[src/rtl/seq_alu_pkg.sv]
// Shared opcodes, FSM encoding and flag helpers for the sequential ALU.
// Imported by seq_alu and seq_alu_muldiv.
package seq_alu_pkg;

   localparam logic [3:0] OP_ADD = 4'd0;
   localparam logic [3:0] OP_SUB = 4'd1;
   localparam logic [3:0] OP_AND = 4'd2;
   localparam logic [3:0] OP_OR  = 4'd3;
   localparam logic [3:0] OP_XOR = 4'd4;
   localparam logic [3:0] OP_SHL = 4'd5;
   localparam logic [3:0] OP_SHR = 4'd6;
   localparam logic [3:0] OP_NOT = 4'd7;
   localparam logic [3:0] OP_MUL = 4'd8;
   localparam logic [3:0] OP_DIV = 4'd9;

   typedef enum logic [1:0] {
      S_IDLE,
      S_BUSY,
      S_DONE
   } state_e;

   // Signed overflow from operand and result sign bits.
   function automatic logic ovf_f(
      input logic a,
      input logic b,
      input logic r,
      input logic sub
   );
      if (sub) return (a != b) && (r != a);
      return (a == b) && (r != a);
   endfunction

endpackage

[src/rtl/seq_alu_muldiv.sv]
// Iterative unsigned shift-add multiplier / restoring divider.
// Ports: start_i/div_i/a_i/b_i load; done_o marks the last step; hi_o/lo_o are next-state values.
module seq_alu_muldiv
   import seq_alu_pkg::*;
#(
   parameter int WIDTH = 16
) (
   input  logic             clk,
   input  logic             rst_n,
   input  logic             start_i,
   input  logic             div_i,
   input  logic [WIDTH-1:0] a_i,
   input  logic [WIDTH-1:0] b_i,
   output logic             done_o,
   output logic [WIDTH-1:0] hi_o,
   output logic [WIDTH-1:0] lo_o
);

   localparam int CW = $clog2(WIDTH + 1);

   logic [CW-1:0]    cnt_q;
   logic             busy_q;
   logic             div_q;
   logic [WIDTH-1:0] hi_q;
   logic [WIDTH-1:0] lo_q;
   logic [WIDTH-1:0] b_q;
   logic [WIDTH-1:0] hi_d;
   logic [WIDTH-1:0] lo_d;
   logic [WIDTH:0]   sum_w;
   logic [WIDTH:0]   shf_w;
   logic [WIDTH:0]   dif_w;

   // One iteration: mul shifts {hi,lo} right adding b on lo[0];
   // div shifts the next dividend bit into the remainder and trial-subtracts.
   always_comb begin
      sum_w = {1'b0, hi_q} + {1'b0, b_q};
      shf_w = {hi_q, lo_q[WIDTH-1]};
      dif_w = shf_w - {1'b0, b_q};
      hi_d  = hi_q;
      lo_d  = lo_q;
      if (div_q) begin
         if (dif_w[WIDTH]) begin
            hi_d = shf_w[WIDTH-1:0];
            lo_d = {lo_q[WIDTH-2:0], 1'b0};
         end else begin
            hi_d = dif_w[WIDTH-1:0];
            lo_d = {lo_q[WIDTH-2:0], 1'b1};
         end
      end else if (lo_q[0]) begin
         {hi_d, lo_d} = {sum_w, lo_q[WIDTH-1:1]};
      end else begin
         {hi_d, lo_d} = {1'b0, hi_q, lo_q[WIDTH-1:1]};
      end
   end

   always_ff @(posedge clk or negedge rst_n) begin
      if (!rst_n) begin
         cnt_q  <= '0;
         busy_q <= 1'b0;
         div_q  <= 1'b0;
         hi_q   <= '0;
         lo_q   <= '0;
         b_q    <= '0;
      end else if (start_i) begin
         cnt_q  <= CW'(WIDTH);
         busy_q <= 1'b1;
         div_q  <= div_i;
         hi_q   <= '0;
         lo_q   <= a_i;
         b_q    <= b_i;
      end else if (busy_q) begin
         cnt_q <= cnt_q - CW'(1);
         hi_q  <= hi_d;
         lo_q  <= lo_d;
         if (cnt_q == CW'(1)) busy_q <= 1'b0;
      end
   end

   // The step taken while the count is 1 is the last; its result is final.
   assign done_o = busy_q && (cnt_q == CW'(1));
   assign hi_o   = hi_d;
   assign lo_o   = lo_d;

endmodule

[src/rtl/seq_alu.sv]
// Multi-cycle ALU with valid/ready handshakes on input and output.
// Ports: in_valid/in_ready/A/B/ALU_Code in; out_valid/out_ready/ALU_Out/ALU_Hi/flags out.
module seq_alu
   import seq_alu_pkg::*;
#(
   parameter int WIDTH = 16,
   parameter int SHW   = $clog2(WIDTH)
) (
   input  logic             clk,
   input  logic             rst_n,
   input  logic             in_valid,
   output logic             in_ready,
   input  logic [WIDTH-1:0] A,
   input  logic [WIDTH-1:0] B,
   input  logic [3:0]       ALU_Code,
   output logic             out_valid,
   input  logic             out_ready,
   output logic [WIDTH-1:0] ALU_Out,
   output logic [WIDTH-1:0] ALU_Hi,
   output logic             Carry,
   output logic             Overflow,
   output logic             isZero,
   output logic             DivZero,
   output logic             Illegal
);

   state_e           state_q;
   logic [WIDTH-1:0] out_q, hi_q;
   logic             c_q, v_q, z_q, dz_q, il_q, mul_q;

   logic [WIDTH-1:0] res_d, hi_d;
   logic             c_d, v_d, dz_d, il_d;
   logic [WIDTH:0]   sum_w, dif_w, shl_w, shr_w;
   logic             is_md, md_start, md_done;
   logic [WIDTH-1:0] md_hi, md_lo;

   assign is_md = (ALU_Code == OP_MUL) ||
                  ((ALU_Code == OP_DIV) && (B != '0));
   assign md_start = (state_q == S_IDLE) && in_valid && is_md;

   always_comb begin
      sum_w = {1'b0, A} + {1'b0, B};
      dif_w = {1'b0, A} - {1'b0, B};
      // Extra bit catches the last bit shifted out; amount 0 leaves it 0.
      shl_w = {1'b0, A} << B[SHW-1:0];
      shr_w = {A, 1'b0} >> B[SHW-1:0];
      res_d = '0;
      hi_d  = '0;
      c_d   = 1'b0;
      v_d   = 1'b0;
      dz_d  = 1'b0;
      il_d  = 1'b0;
      unique case (ALU_Code)
         OP_ADD: begin
            res_d = sum_w[WIDTH-1:0];
            c_d   = sum_w[WIDTH];
            v_d   = ovf_f(A[WIDTH-1], B[WIDTH-1], sum_w[WIDTH-1], 1'b0);
         end
         OP_SUB: begin
            res_d = dif_w[WIDTH-1:0];
            c_d   = dif_w[WIDTH];
            v_d   = ovf_f(A[WIDTH-1], B[WIDTH-1], dif_w[WIDTH-1], 1'b1);
         end
         OP_AND: res_d = A & B;
         OP_OR:  res_d = A | B;
         OP_XOR: res_d = A ^ B;
         OP_SHL: begin
            res_d = shl_w[WIDTH-1:0];
            c_d   = shl_w[WIDTH];
         end
         OP_SHR: begin
            res_d = shr_w[WIDTH:1];
            c_d   = shr_w[0];
         end
         OP_NOT: res_d = ~A;
         OP_MUL: res_d = '0;
         OP_DIV: begin
            if (B == '0) begin
               res_d = '1;
               hi_d  = A;
               dz_d  = 1'b1;
            end
         end
         default: il_d = 1'b1;
      endcase
   end

   seq_alu_muldiv #(.WIDTH(WIDTH)) u_muldiv (
      .clk     (clk),
      .rst_n   (rst_n),
      .start_i (md_start),
      .div_i   (ALU_Code == OP_DIV),
      .a_i     (A),
      .b_i     (B),
      .done_o  (md_done),
      .hi_o    (md_hi),
      .lo_o    (md_lo)
   );

   always_ff @(posedge clk or negedge rst_n) begin
      if (!rst_n) begin
         state_q <= S_IDLE;
         out_q   <= '0;
         hi_q    <= '0;
         c_q     <= 1'b0;
         v_q     <= 1'b0;
         z_q     <= 1'b0;
         dz_q    <= 1'b0;
         il_q    <= 1'b0;
         mul_q   <= 1'b0;
      end else begin
         unique case (state_q)
            S_IDLE: begin
               if (in_valid) begin
                  mul_q <= (ALU_Code == OP_MUL);
                  if (is_md) begin
                     state_q <= S_BUSY;
                     out_q   <= '0;
                     hi_q    <= '0;
                     c_q     <= 1'b0;
                     v_q     <= 1'b0;
                     z_q     <= 1'b0;
                     dz_q    <= 1'b0;
                     il_q    <= 1'b0;
                  end else begin
                     state_q <= S_DONE;
                     out_q   <= res_d;
                     hi_q    <= hi_d;
                     c_q     <= c_d;
                     v_q     <= v_d;
                     z_q     <= (res_d == '0);
                     dz_q    <= dz_d;
                     il_q    <= il_d;
                  end
               end
            end
            S_BUSY: begin
               if (md_done) begin
                  state_q <= S_DONE;
                  out_q   <= md_lo;
                  hi_q    <= md_hi;
                  c_q     <= mul_q && (md_hi != '0);
                  z_q     <= (md_lo == '0);
               end
            end
            S_DONE: begin
               if (out_ready) state_q <= S_IDLE;
            end
            default: state_q <= S_IDLE;
         endcase
      end
   end

   assign in_ready  = (state_q == S_IDLE);
   assign out_valid = (state_q == S_DONE);
   assign ALU_Out   = out_q;
   assign ALU_Hi    = hi_q;
   assign Carry     = c_q;
   assign Overflow  = v_q;
   assign isZero    = z_q;
   assign DivZero   = dz_q;
   assign Illegal   = il_q;

endmodule

[config.mk]
export PLATFORM = ihp-sg13g2
export DESIGN_NAME = seq_alu
export DESIGN_NICKNAME = d
export VERILOG_FILES = /design/src/rtl/seq_alu_pkg.sv /design/src/rtl/seq_alu_muldiv.sv /design/src/rtl/seq_alu.sv
export SDC_FILE = /design/constraint.sdc
export NUM_CORES = 1
export LEC_CHECK = 0
export ABC_AREA = 1
export BUFFER_PORTS_ARGS = -buffer_cell sg13g2_buf_2
export CAP_MARGIN = 20
export CORE_MARGIN = 22
export CORE_UTILIZATION = 57
export CTS_CLUSTER_SIZE = 5
export DETAILED_ROUTE_END_ITERATION = 7
export PLACE_DENSITY = 0.8
export SLEW_MARGIN = 40
export SYNTH_ARGS = -nofsm -noshare
export SYNTH_HDL_FRONTEND = slang
export SYNTH_SLANG_ARGS = --single-unit
[constraint.sdc]
create_clock -name clk -period 2.39 [get_ports clk]
set_input_delay 0.239 -clock clk [delete_from_list [all_inputs] [get_ports clk]]
set_output_delay 0.239 -clock clk [all_outputs]
set_load 0.02 [all_outputs]
# After elaboration in Yosys (flattened, before gate mapping)
# Cells that the tools add are included.
[word_totals]
out_inout_bits = 39
reg_bits = 95
in_bits = 40
elab_cells = 114
[op_classes]
n_mux = 48
shifts = 2
bitwise_logic = 4
n_addsub = 5
eq_ne = 19
reduce_logical = 21
[op_table]
columns = ["op", "count"]
rows = [
  ["16-bit 2-to-1 mux", 18],
  ["16-bit case mux with 9 select lines", 1],
  ["16-bit case mux with 2 select lines", 2],
  ["16-bit logical NOT", 3],
  ["16-bit by 16-bit adder with 17-bit output", 2],
  ["16-bit nonzero test", 2],
  ["16-bit by 4-bit left shift with 17-bit output", 1],
  ["17-bit by 4-bit right shift with 17-bit output", 1],
  ["16-bit by 16-bit subtractor with 17-bit output", 1],
  ["17-bit by 16-bit subtractor with 17-bit output", 1],
  ["16-bit bitwise AND", 1],
  ["4-bit by 3-bit == test with 1-bit output, second input constant", 4],
  ["1-bit 2-to-1 mux", 16],
  ["16-bit NOT", 1],
  ["16-bit bitwise OR", 1],
  ["16-bit XOR", 1],
  ["5-bit 2-to-1 mux", 2],
  ["10-bit OR reduction", 1],
  ["4-bit by 2-bit == test with 1-bit output, second input constant", 2],
  ["4-bit == test, second input constant", 2],
  ["2-bit 2-to-1 mux", 4],
  ["1-bit logical AND", 7],
  ["1-bit case mux with 2 select lines", 3],
  ["2-bit case mux with 3 select lines", 1],
  ["16 further kinds", 21],
]

# Longest topological paths before layout
# Gate-level depths: netlist of the first run.
[depth]
ltp_word = 7
depth_mapped = 36
ltp_nobuf = 35

# Hierarchy
# From an unflattened synthesis of the first run, not the netlist that was laid out.
[unflattened]
cells_unflattened = 1505
area_unflattened_um2 = 16934.9
[by_module_without_submodules]
columns = ["module", "seq_area_each_um2", "cells_each", "instances", "area_per_inst_um2"]
rows = [
  ["seq_alu", 1959.6, 900, 1, 9329.9],
  ["seq_alu_muldiv", 2694.4, 605, 1, 7605.0],
]

# Least setup slack after synthesis of the first run
# OpenSTA, ideal clock, no wires.
[synth_timing]
path_type = "register to register"
from = "register u_muldiv.hi_q[0]"
to = "register c_q (netlist: Carry)"
path_stages_with_launch = 34
setup_ps = 118
synth_period_minus_slack_ps = 2327
slack_ps = 63
path_buffers = 2
required_time_ps = 2272
arrival_ps = 2209
path_cell_list = "dfrbpq_1 inv_4 nor2_1 a21oi_2 nor2b_2 nor2b_2 nand2_2 nand3_1 nand2_2 nand3_1 nand2_2 nand3_1 nand2_2 nand3_1 nand2_2 nand3_1 nand2_2 nand3_1 nand2_2 nand2_2 nand2_2 nand2_2 buf_8 buf_16 nand3_1 nand3_1 nor2_1 nand2_2 nor2_2 nand2_2 nand2_2 nand2_2 nand2_2 nand2_2"
[synth_via]
elab_chain_len = 7
word_cells_on_any_way = 9
cone_classes = "add/sub (2); mux (5); reduce/logical (2)"
[synth_rtl]
columns = ["item", "line", "source"]
rows = [
  ["start, declared", "seq_alu_muldiv.sv:24", "logic [WIDTH-1:0] hi_q;"],
  ["start signal, assigned", "seq_alu_muldiv.sv:73", "hi_q <= hi_d;"],
  ["17-bit by 16-bit subtractor with 17-bit output / 16-bit by 16-bit adder with 17-bit output (equally long branches)", "seq_alu_muldiv.sv:38, seq_alu_muldiv.sv:36", ""],
  ["16-bit 2-to-1 mux, on equally long branches", "seq_alu_muldiv.sv:42, seq_alu_muldiv.sv:49", ""],
  ["16-bit 2-to-1 mux (*)", "seq_alu_muldiv.sv:41", "if (div_q) begin"],
  ["16-bit nonzero test (*)", "seq_alu.sv:142", "c_q <= mul_q && (md_hi != '0);"],
  ["1-bit logical AND (*)", "seq_alu.sv:142", ""],
  ["1-bit 2-to-1 mux (*)", "seq_alu.sv:138", "if (md_done) begin"],
  ["1-bit case mux with 2 select lines (*)", "seq_alu.sv:112", "unique case (state_q)"],
  ["end signal, assigned", "seq_alu.sv:142", ""],
  ["end, declared", "seq_alu.sv:29", "logic c_q, v_q, z_q, dz_q, il_q, mul_q;"],
]
# Every way passes the cells marked *; elsewhere a longest branch is shown, timed or not. The select of a mux whose other input is x is not followed.
# A chain may end at the register's enable or synchronous reset.

# Worst setup path after layout of the first run
[layout_timing]
from = "register u_muldiv.hi_q[2]"
to = "register c_q (netlist: Carry)"
# The elaborated chain is that of the path after synthesis.

==> flow_metrics.py, run 1 <==
metrics = {
    "final_layout": {
        "nNetsFinal": 1961,
        "area_growth_syn_to_layout_pct": 20.7,
        "fillCellCount": 1494,
        "n_antenna_cell": 0,
        "final_core_utilization_pct": 70.4,
        "drive_above_1_share_pct": 14.4,
        "register_area_sq_um": 4660,
        "multi_input_area_sq_um": 10400,
        "final_area_sq_um": 20800,
    },
    "run": {
        "max_cap_viol_count": 0,
    },
    "floorplanning": {
        "initial_core_util_pct": 58.3,
        "coreArea_sq_um": 29500,
        "die_x_microns": 218,
        "die_h_microns": 218,
        "rows": 45,
        "tap_cells": 0,
        "dieArea_sq_um": 47400,
        "boundaryPins": 79,
    },
    "synthesis": {
        "synthesis.nets": 1558,
        "synth_area_leaders": "dfrbpq_1, nand2_1, o21ai_1",
        "synth_most_common_cell": "nand2_1",
        "synth_area_per_cell_sq_um": 11.3,
        "synth_area_sq_um": 17200,
        "ys_warn_count": 1,
        "synth_flop_cell": "dfrbpq_1",
        "syn_inst": 1518,
        "synth_top_area_share_pct": 27.1,
        "ys_seq_area_share_pct": 27.1,
        "netlist_top_cells_count": "nand2_1, inv_1, o21ai_1",
        "synth_cell_type_count": 37,
        "ys_seq_elements": 95,
        "synth_top_area_cell": "dfrbpq_1",
    },
    "place": {
        "numPortBuffers": 78,
        "place.detailed.hpwl_microns": 40100,
        "place_congestion": 0.593,
        "placed_area_sq_um": 19300,
    },
    "routing": {
        "ant_nets": 0,
        "drt_iter0_drc": 1151,
        "firstDrtPassIters": 6,
        "wire_per_inst_microns": 26.5,
        "viasPerCell": 6.54,
        "route.vias.total": 12600,
        "wl_metal3_microns": 20900,
        "wl_microns": 51000,
        "remaining_drc_errors": 0,
        "dr_wl_metal4_microns": 6690,
        "wl_metal2_microns": 23000,
    },
    "pwr": {
        "leakagePower_nw": 676,
        "p_per_area_nw_per_um2": 526,
        "irDropWorstVdd_mv": 14.1,
    },
    "worst_setup_path": {
        "crit_required_ps": 2580,
        "reg2reg_slack_ps": -480,
        "timing.rr.start": "u_muldiv.hi_q[2]$_DFFE_PN0P_",
        "crit_type": "register to register",
        "crit_path_end": "Carry$_DFFE_PN0P_",
        "cp.arrival_ps": 3060,
        "reg2reg_depth": 30,
        "max_stage_delay_ps": 190,
        "crit_top_cell": "nand2_2",
        "crit_path_top_delay_cell": "dfrbpq_1",
        "r2r-end": "Carry$_DFFE_PN0P_",
        "worstSetupStartpoint": "u_muldiv.hi_q[2]$_DFFE_PN0P_",
        "critPathLaunchType": "register",
        "crit_fanout": 3,
        "worstSetupEndpointType": "register",
    },
    "global_route": {
        "grt_max_degree": 17,
        "globalRouteOverflowTotal": 0,
        "grt_pass1_vias": 11300,
        "antenna_found_initial": 0,
        "grt_pass1_wl_microns": 76100,
        "grt.total_usage_pct": 13.8,
    },
    "status": {
        "violations": "fanout limit, setup timing",
        "status": "complete, but fails checks",
    },
    "timing": {
        "period_share_pct": 120,
        "whs_ps": 143,
        "worstMarginPinSlew_ps": 552,
        "setup_viol_count_final": 36,
        "fanout_violations": 1,
        "fmax_mhz": 348,
        "hold_viol": 0,
        "rsz0062_at_grt": "true",
        "relSlewSlack_pct": 78.0,
        "finalClockSkew_ps": 12.8,
        "setup_ws_ps": -481,
        "timing.final.crit_period_ps": 2870,
        "drv_slew": 0,
        "tns_ps": -9180,
    },
    "worst_hold_path": {
        "min_from": "B[4]",
        "worst_hold_path_type": "input pin to register",
    },
    "clock_tree": {
        "clock_latency_ps": 310,
        "clock-sinks": 95,
        "cts_tree": "built",
        "clkTransAtPathRegs_ps": 30,
        "root_buffer": "buf_8",
        "cts_made_buffers": 17,
        "cts-htree-levels": 4,
        "cts_buffer_depth": 2,
    },
}
critical path: cells and delay by family (launching register included):
| family | cells | cell delay [ps] |
|---|---|---|
| buf+inv | 4 | 330 |
| simple gates | 26 | 2230 |
| flops | 1 | 190 |
worst min-delay path by stage:
stage,end,slack [ps],cells after the start
after floorplan,u_muldiv.cnt_q[3]$_DFFE_PN0P_,290,2
after CTS,state_q[1]$_DFFE_PN0P_,120,3
after global placement,ALU_Hi[9]$_DFFE_PN0P_,280,2
final,u_muldiv.b_q[4]$_DFFE_PN0P_,140,3
after detailed placement,ALU_Hi[1]$_DFFE_PN0P_,280,2
after global routing,ALU_Out[12]$_DFFE_PN0P_,140,1
cell type report:
class	instances	area share, %
Clock buffer	17	3.61
Multi-Input combinational cell	1143	50.1
Timing Repair Buffer	479	18.8
Clock inverter	1	0.0262
Inverter	185	5.07
Sequential cell	95	22.5
flip-flops by register name (all words and copies together), names as in the netlist:
register and count:
isZero 1, u_muldiv.hi_q 16, Overflow 1, u_muldiv.lo_q 16, u_muldiv.cnt_q 5, Illegal 1
ALU_Hi 16, mul_q 1, Carry 1, u_muldiv.b_q 16, ALU_Out 16, u_muldiv.div_q 1
u_muldiv.busy_q 1, state_q 2, DivZero 1
through the flow:
| step | worst slack [ps] | cells | power [mW] |
|---|---|---|---|
| after global routing | -636 | 1920 | 11.5 |
| after floorplan | 63.4 | 1518 | 6.92 |
| after CTS | -134 | 1904 | 10.3 |
| after global placement | -108 | 1848 | 8.32 |
| final | -481 | 1920 | 10.9 |
| after detailed placement | -184 | 1849 | 8.45 |
cells in the final DEF, fill, tap and decap left out, drive strengths merged:
| cell type | count |
|---|---|
| and3 | 3 |
| xor2 | 4 |
| xnor2 | 28 |
| nand2 | 365 |
| or4 | 1 |
| nand3 | 125 |
| nor3 | 19 |
| nor2b | 23 |
| a21o | 9 |
| nand3b | 1 |
| mux2 | 5 |
| inv | 186 |
| dfrbpq | 95 |
| a221oi | 7 |
| a21oi | 104 |
| o21ai | 160 |
| nand2b | 56 |
| nor2 | 135 |
| and2 | 4 |
| nand4 | 19 |
| a22oi | 61 |
| nor4 | 14 |
| buf | 496 |
logic make-up (layout without fill, tap and decap cells):
logic type | count (synthesis) | in the layout | share of synthesized area (%)
compound gates | 341 | 341 | 19.1
buf+inv | 280 | 682 | 13.4
flops | 95 | 95 | 27.1
mux | 5 | 5 | 0.528
xor+xnor | 32 | 32 | 2.70
simple gates | 765 | 765 | 37.1
power by group:
| part | internal, mW | switching, mW | total, mW |
|---|---|---|---|
| logic | 2.40 | 3.56 | 5.96 |
| clock network | 1.00 | 0.480 | 1.48 |
| registers | 3.07 | 0.400 | 3.47 |
| total | 6.47 | 4.44 | 10.9 |
per-layer routing:
layer	up-vias	share of wire [%]	global-route usage, %
Metal5	-	0.58	0
Metal4	37	13	1.49
Metal3	1007	41	20.5
Metal2	5653	45	35.2
Metal1	5861	-	-
what timing repair did:
item / 4_1_cts / 5_1_grt
hold buffers: 0 / 0
setup buffers: 37 / 22
endpoints found under the hold margin: 0 / 0
gates resized for setup: 21 / 55
pin swaps: 13 / 42
setup endpoints to repair: 19 / 40
Power figures use the tool's default switching activity.
==> run 2: changes to the inputs <==
--- a/config.mk
+++ b/config.mk
@@ -8,7 +8,7 @@
 export ABC_AREA = 1
 export BUFFER_PORTS_ARGS = -buffer_cell sg13g2_buf_2
 export CAP_MARGIN = 20
-export CORE_MARGIN = 22
+export CORE_MARGIN = 24
 export CORE_UTILIZATION = 57
 export CTS_CLUSTER_SIZE = 5
 export DETAILED_ROUTE_END_ITERATION = 7
==> flow_metrics.py, run 2 (synthesis results as in run 1) <==
metrics = {
    "timing": {
        "timing.final.crit_period_ps": 2830,
        "worstMarginPinSlew_ps": 709,
        "period_share_pct": 118,
        "hold_viol": 0,
        "whs_ps": 149,
        "fanout_violations": 1,
        "tns_ps": -9130,
        "fmax_mhz": 354,
        "relSlewSlack_pct": 71.7,
        "setup_ws_ps": -435,
        "finalClockSkew_ps": 6.19,
        "drv_slew": 0,
        "setup_viol_count_final": 36,
        "rsz0062_at_grt": "true",
    },
    "clock_tree": {
        "clock_latency_ps": 300,
        "cts_hold_buf": 0,
        "cts_buffer_depth": 2,
        "cts_tree": "built",
        "root_buffer": "buf_8",
        "cts_made_buffers": 17,
        "clkTransAtPathRegs_ps": 30,
        "cts-htree-levels": 4,
        "clock-sinks": 95,
    },
    "final_layout": {
        "fillCellCount": 1466,
        "final_area_sq_um": 20900,
        "multi_input_area_sq_um": 10400,
        "area_growth_syn_to_layout_pct": 21.3,
        "nNetsFinal": 1972,
        "mostFrequentLayoutCells": "buf_1, nand2_1, inv_1",
        "mostFrequentLayoutCell": "buf_1",
        "n_antenna_cell": 0,
        "final_core_utilization_pct": 70.8,
        "register_area_sq_um": 4660,
        "drive_above_1_share_pct": 15.2,
    },
    "floorplanning": {
        "dieArea_sq_um": 49100,
        "coreArea_sq_um": 29500,
        "die_x_microns": 222,
        "tap_cells": 0,
        "boundaryPins": 79,
        "die_h_microns": 222,
        "rows": 45,
        "initial_core_util_pct": 58.3,
    },
    "routing": {
        "wl_microns": 52100,
        "drt_iter0_drc": 1215,
        "ant_nets": 0,
        "remaining_drc_errors": 0,
        "viasPerCell": 6.51,
        "top_layer": "Metal5",
        "wl_metal3_microns": 21100,
        "firstDrtPassIters": 7,
        "route.vias.total": 12600,
        "dr_wl_metal4_microns": 7750,
        "wl_metal2_microns": 23000,
        "wire_per_inst_microns": 27.0,
    },
    "worst_setup_path": {
        "crit_required_ps": 2580,
        "max_stage_delay_ps": 190,
        "crit_path_top_delay_cell": "dfrbpq_2",
        "crit_type": "register to register",
        "crit_fanout": 5,
        "critPathLaunchType": "register",
        "cp.arrival_ps": 3010,
        "crit_top_cell": "nand2_2",
        "worstSetupEndpointType": "register",
    },
    "pwr": {
        "p_per_area_nw_per_um2": 533,
        "p_int_mw": 6.55,
        "irDropWorstVdd_mv": 12.3,
        "pwr-share-comb_pct": 55.5,
        "leakagePower_nw": 669,
        "p_sw_mw": 4.56,
        "pwr-share-clk_pct": 13.3,
        "netSwitchingFraction_pct": 41.0,
        "seqPwrFrac_pct": 31.1,
    },
    "global_route": {
        "grt_pass1_vias": 11500,
        "grt_pass1_wl_microns": 76800,
        "antenna_found_initial": 0,
        "grt.total_usage_pct": 13.6,
        "grt_max_degree": 17,
        "globalRouteOverflowTotal": 0,
    },
    "place": {
        "numPortBuffers": 78,
        "place_congestion": 0.594,
        "place.detailed.hpwl_microns": 40400,
        "placed_area_sq_um": 19400,
        "post-place-ws_ps": -226,
    },
    "status": {
        "status": "complete, but fails checks",
        "violations": "fanout limit, setup timing",
    },
    "run": {
        "max_cap_viol_count": 0,
    },
    "worst_hold_path": {
        "worst_hold_path_type": "input pin to register",
    },
}
run 2: what timing repair did:
item	4_1_cts	5_1_grt
resized for setup	29	56
setup buffers	55	27
endpoints found under the setup margin	25	40
pin swaps	25	45
run 2: area by class of cell:
| cell class | instances | area share (%) |
|---|---|---|
| inverters | 185 | 5.05 |
| clock buffers | 17 | 3.59 |
| repair buffers | 490 | 19.1 |
| multi-input cells | 1143 | 49.9 |
| clock inverters | 1 | 0.0261 |
| flip-flops and latches | 95 | 22.4 |
run 2: routing by layer:
metal / vias to the layer above / GRT usage, %
Metal5: - / 0.221
Metal4: 19 / 2.56
Metal3: 1041 / 19.8
Metal2: 5644 / 33.6
Metal1: 5874 / -
run 2: final timing paths:
path / startpoint / endpoint / cells after the start / slack [ps]
max: u_muldiv.hi_q[1]$_DFFE_PN0P_ / Carry$_DFFE_PN0P_ / 30 / -440
min: out_ready / state_q[1]$_DFFE_PN0P_ / 3 / 150
max reg2reg: u_muldiv.hi_q[1]$_DFFE_PN0P_ / Carry$_DFFE_PN0P_ / 30 / -440
min reg2reg: ALU_Out[1]$_DFFE_PN0P_ / ALU_Out[1]$_DFFE_PN0P_ / 2 / 290
max in group asynchronous: rst_n / u_muldiv.hi_q[7]$_DFFE_PN0P_ / 4 / 1460
min in group asynchronous: rst_n / ALU_Out[12]$_DFFE_PN0P_ / 1 / 180
run 2: worst max-delay path, delay by kind of cell, from the launching register on:
kind,cells,cell delay [ps]
xor+xnor,1,100
buf+inv,1,90
flops,1,190
simple gates,28,2340
run 2: per-stage QoR:
stage          total power, mW  cells
2_1_floorplan             6.92   1518
3_3_place_gp              8.31   1852
3_5_place_dp              8.46   1853
4_1_cts                   10.4   1918
5_1_grt                   11.7   1931
6_report                  11.1   1931
run 2: power groups by stage:
| stage | clock (mW) | combinational (mW) | sequential (mW) |
|---|---|---|---|
| global placement | 0 | 4.88 | 3.43 |
| detailed placement | 0 | 5.01 | 3.44 |
| finish | 1.48 | 6.17 | 3.46 |
| floorplan | 0 | 3.52 | 3.40 |
| CTS | 1.49 | 5.52 | 3.44 |
| global route | 1.54 | 6.68 | 3.50 |
==> run 3: changes to the inputs <==
--- a/config.mk
+++ b/config.mk
@@ -9,10 +9,11 @@
 export BUFFER_PORTS_ARGS = -buffer_cell sg13g2_buf_2
 export CAP_MARGIN = 20
 export CORE_MARGIN = 24
-export CORE_UTILIZATION = 57
+export CORE_UTILIZATION = 63
 export CTS_CLUSTER_SIZE = 5
 export DETAILED_ROUTE_END_ITERATION = 7
-export PLACE_DENSITY = 0.8
+export GPL_ROUTABILITY_DRIVEN = 0
+export PLACE_DENSITY = 0.84
 export SLEW_MARGIN = 40
 export SYNTH_ARGS = -nofsm -noshare
 export SYNTH_HDL_FRONTEND = slang
==> constraint.sdc (replaced) <==
create_clock -name clk -period 3.22 [get_ports clk]
set_input_delay 0.322 -clock clk [delete_from_list [all_inputs] [get_ports clk]]
set_output_delay 0.322 -clock clk [all_outputs]
set_load 0.02 [all_outputs]
==> flow_metrics.py, run 3 (synthesis results as in run 1) <==
metrics = {
    "floorplanning": {
        "tap_cells": 0,
        "initial_core_util_pct": 64.0,
        "boundaryPins": 79,
        "dieArea_sq_um": 45400,
        "die_h_microns": 213,
        "coreArea_sq_um": 26800,
        "rows": 43,
        "die_x_microns": 213,
    },
    "routing": {
        "firstDrtPassIters": 4,
        "remaining_drc_errors": 0,
        "ant_nets": 0,
        "wire_per_inst_microns": 27.2,
        "drt_iter0_drc": 1008,
        "wl_microns": 44200,
        "viasPerCell": 6.74,
        "wl_metal3_microns": 18400,
        "route.vias.total": 11000,
        "wl_metal2_microns": 20800,
        "dr_wl_metal4_microns": 4760,
    },
    "clock_tree": {
        "clock-sinks": 95,
        "clkTransAtPathRegs_ps": 30,
        "cts_setup_buffers": 0,
        "cts_buffer_depth": 2,
        "root_buffer": "buf_8",
        "clock_latency_ps": 300,
        "cts_hold_buf": 0,
        "cts-resized-gates": 0,
        "cts-htree-levels": 4,
        "cts_tree": "built",
        "cts_made_buffers": 17,
    },
    "worst_setup_path": {
        "crit_required_ps": 3410,
        "cp.arrival_ps": 3100,
        "critPathTopFamily": "simple AND/OR/NAND/NOR gates",
        "max_stage_delay_ps": 210,
        "crit_type": "register to register",
        "critPathLaunchType": "register",
        "crit_path_top_delay_cell": "dfrbpq_1",
        "crit_top_cell": "nand2_2",
        "worst-path-buf-inv": 3,
        "crit_fanout": 8,
        "worstSetupEndpointType": "register",
    },
    "final_layout": {
        "final_core_utilization_pct": 67.6,
        "n_antenna_cell": 0,
        "mostFrequentLayoutCells": "nand2_1, inv_1, o21ai_1",
        "drive_above_1_share_pct": 10.8,
        "nNetsFinal": 1667,
        "mostFrequentLayoutCell": "nand2_1",
        "area_growth_syn_to_layout_pct": 5.64,
    },
    "place": {
        "post-place-ws_ps": 367,
        "place.detailed.hpwl_microns": 36100,
        "numPortBuffers": 78,
    },
    "pwr": {
        "leakagePower_nw": 628,
        "irDropWorstVdd_mv": 9.89,
        "p_per_area_nw_per_um2": 385,
    },
    "timing": {
        "setup_viol_count_final": 0,
        "finalClockSkew_ps": 8.70,
        "whs_ps": 215,
        "hold_viol": 0,
        "tns_ps": 0,
        "fanout_violations": 1,
        "period_share_pct": 90.5,
        "drv_slew": 0,
        "fmax_mhz": 343,
        "setup_ws_ps": 307,
        "rsz0062_at_grt": "false",
        "relSlewSlack_pct": 75.1,
        "worstMarginPinSlew_ps": 625,
        "timing.final.crit_period_ps": 2910,
    },
    "global_route": {
        "groute.layer.metal3.usage_pct": 19.0,
        "grt.total_usage_pct": 12.9,
        "grt_pass1_wl_microns": 67300,
        "antenna_found_initial": 0,
        "grt_most_used_layer": "Metal2",
        "use_metal2_pct": 32.6,
        "grtUsagemetal4_pct": 1.31,
        "grt_max_degree": 17,
        "globalRouteOverflowTotal": 0,
        "grt_pass1_vias": 10200,
    },
    "run": {
        "max_cap_viol_count": 0,
    },
    "status": {
        "violations": "fanout limit",
        "status": "complete, but fails checks",
    },
    "worst_hold_path": {
        "worst_hold_path_type": "input pin to register",
    },
}
[run 3: stage by stage]
step                      cell area [sq um]  cells  power (mW)
final                                 18200   1626        6.98
after detailed placement              17400   1608        5.79
after global routing                  18200   1626        7.43
after floorplan                       17200   1518        5.14
after CTS                             18200   1626        6.94
after global placement                17400   1608        5.72
[run 3: worst reg2reg max path, delay by kind of cell (launching register included)]
family | cells | stage delay [ps]
simple gates | 28 | 2140
buf+inv | 3 | 400
flops | 1 | 210
compound gates | 1 | 80
[run 3: report_power, final]
| part | internal (mW) | switching (mW) | total (mW) |
|---|---|---|---|
| Combinational | 1.18 | 2.14 | 3.32 |
| Clock | 0.744 | 0.353 | 1.10 |
| Sequential | 2.27 | 0.296 | 2.57 |
| Total | 4.20 | 2.78 | 6.98 |
[run 3: final timing paths]
path / to / depth (start not counted) / slack (ps) / from
worst min-delay path: u_muldiv.b_q[4]$_DFFE_PN0P_ / 3 / 220 / B[4]
worst max register to register: Carry$_DFFE_PN0P_ / 32 / 310 / u_muldiv.lo_q[15]$_DFFE_PN0P_
max in group asynchronous: u_muldiv.b_q[11]$_DFFE_PN0P_ / 4 / 2210 / rst_n
worst max-delay path: Carry$_DFFE_PN0P_ / 32 / 310 / u_muldiv.lo_q[15]$_DFFE_PN0P_
worst min register to register: ALU_Hi[10]$_DFFE_PN0P_ / 2 / 290 / ALU_Hi[10]$_DFFE_PN0P_
min in group asynchronous: ALU_Out[12]$_DFFE_PN0P_ / 1 / 260 / rst_n
[run 3: final cells by class]
| class | count | area, sq um |
|---|---|---|
| clock buffers | 17 | 749 |
| clock inverters | 1 | 5.44 |
| fillers | 1469 | 8680 |
| inverters | 185 | 1040 |
| multi-input cells | 1143 | 10200 |
| flip-flops and latches | 95 | 4650 |
| repair buffers | 185 | 1480 |
[run 3: per-layer routing]
metal   vias up  part of all wire, %
Metal1     5268                    -
Metal2     4951                   47
Metal3      717                   42
Metal4       18                   11
Metal5        -                 0.42
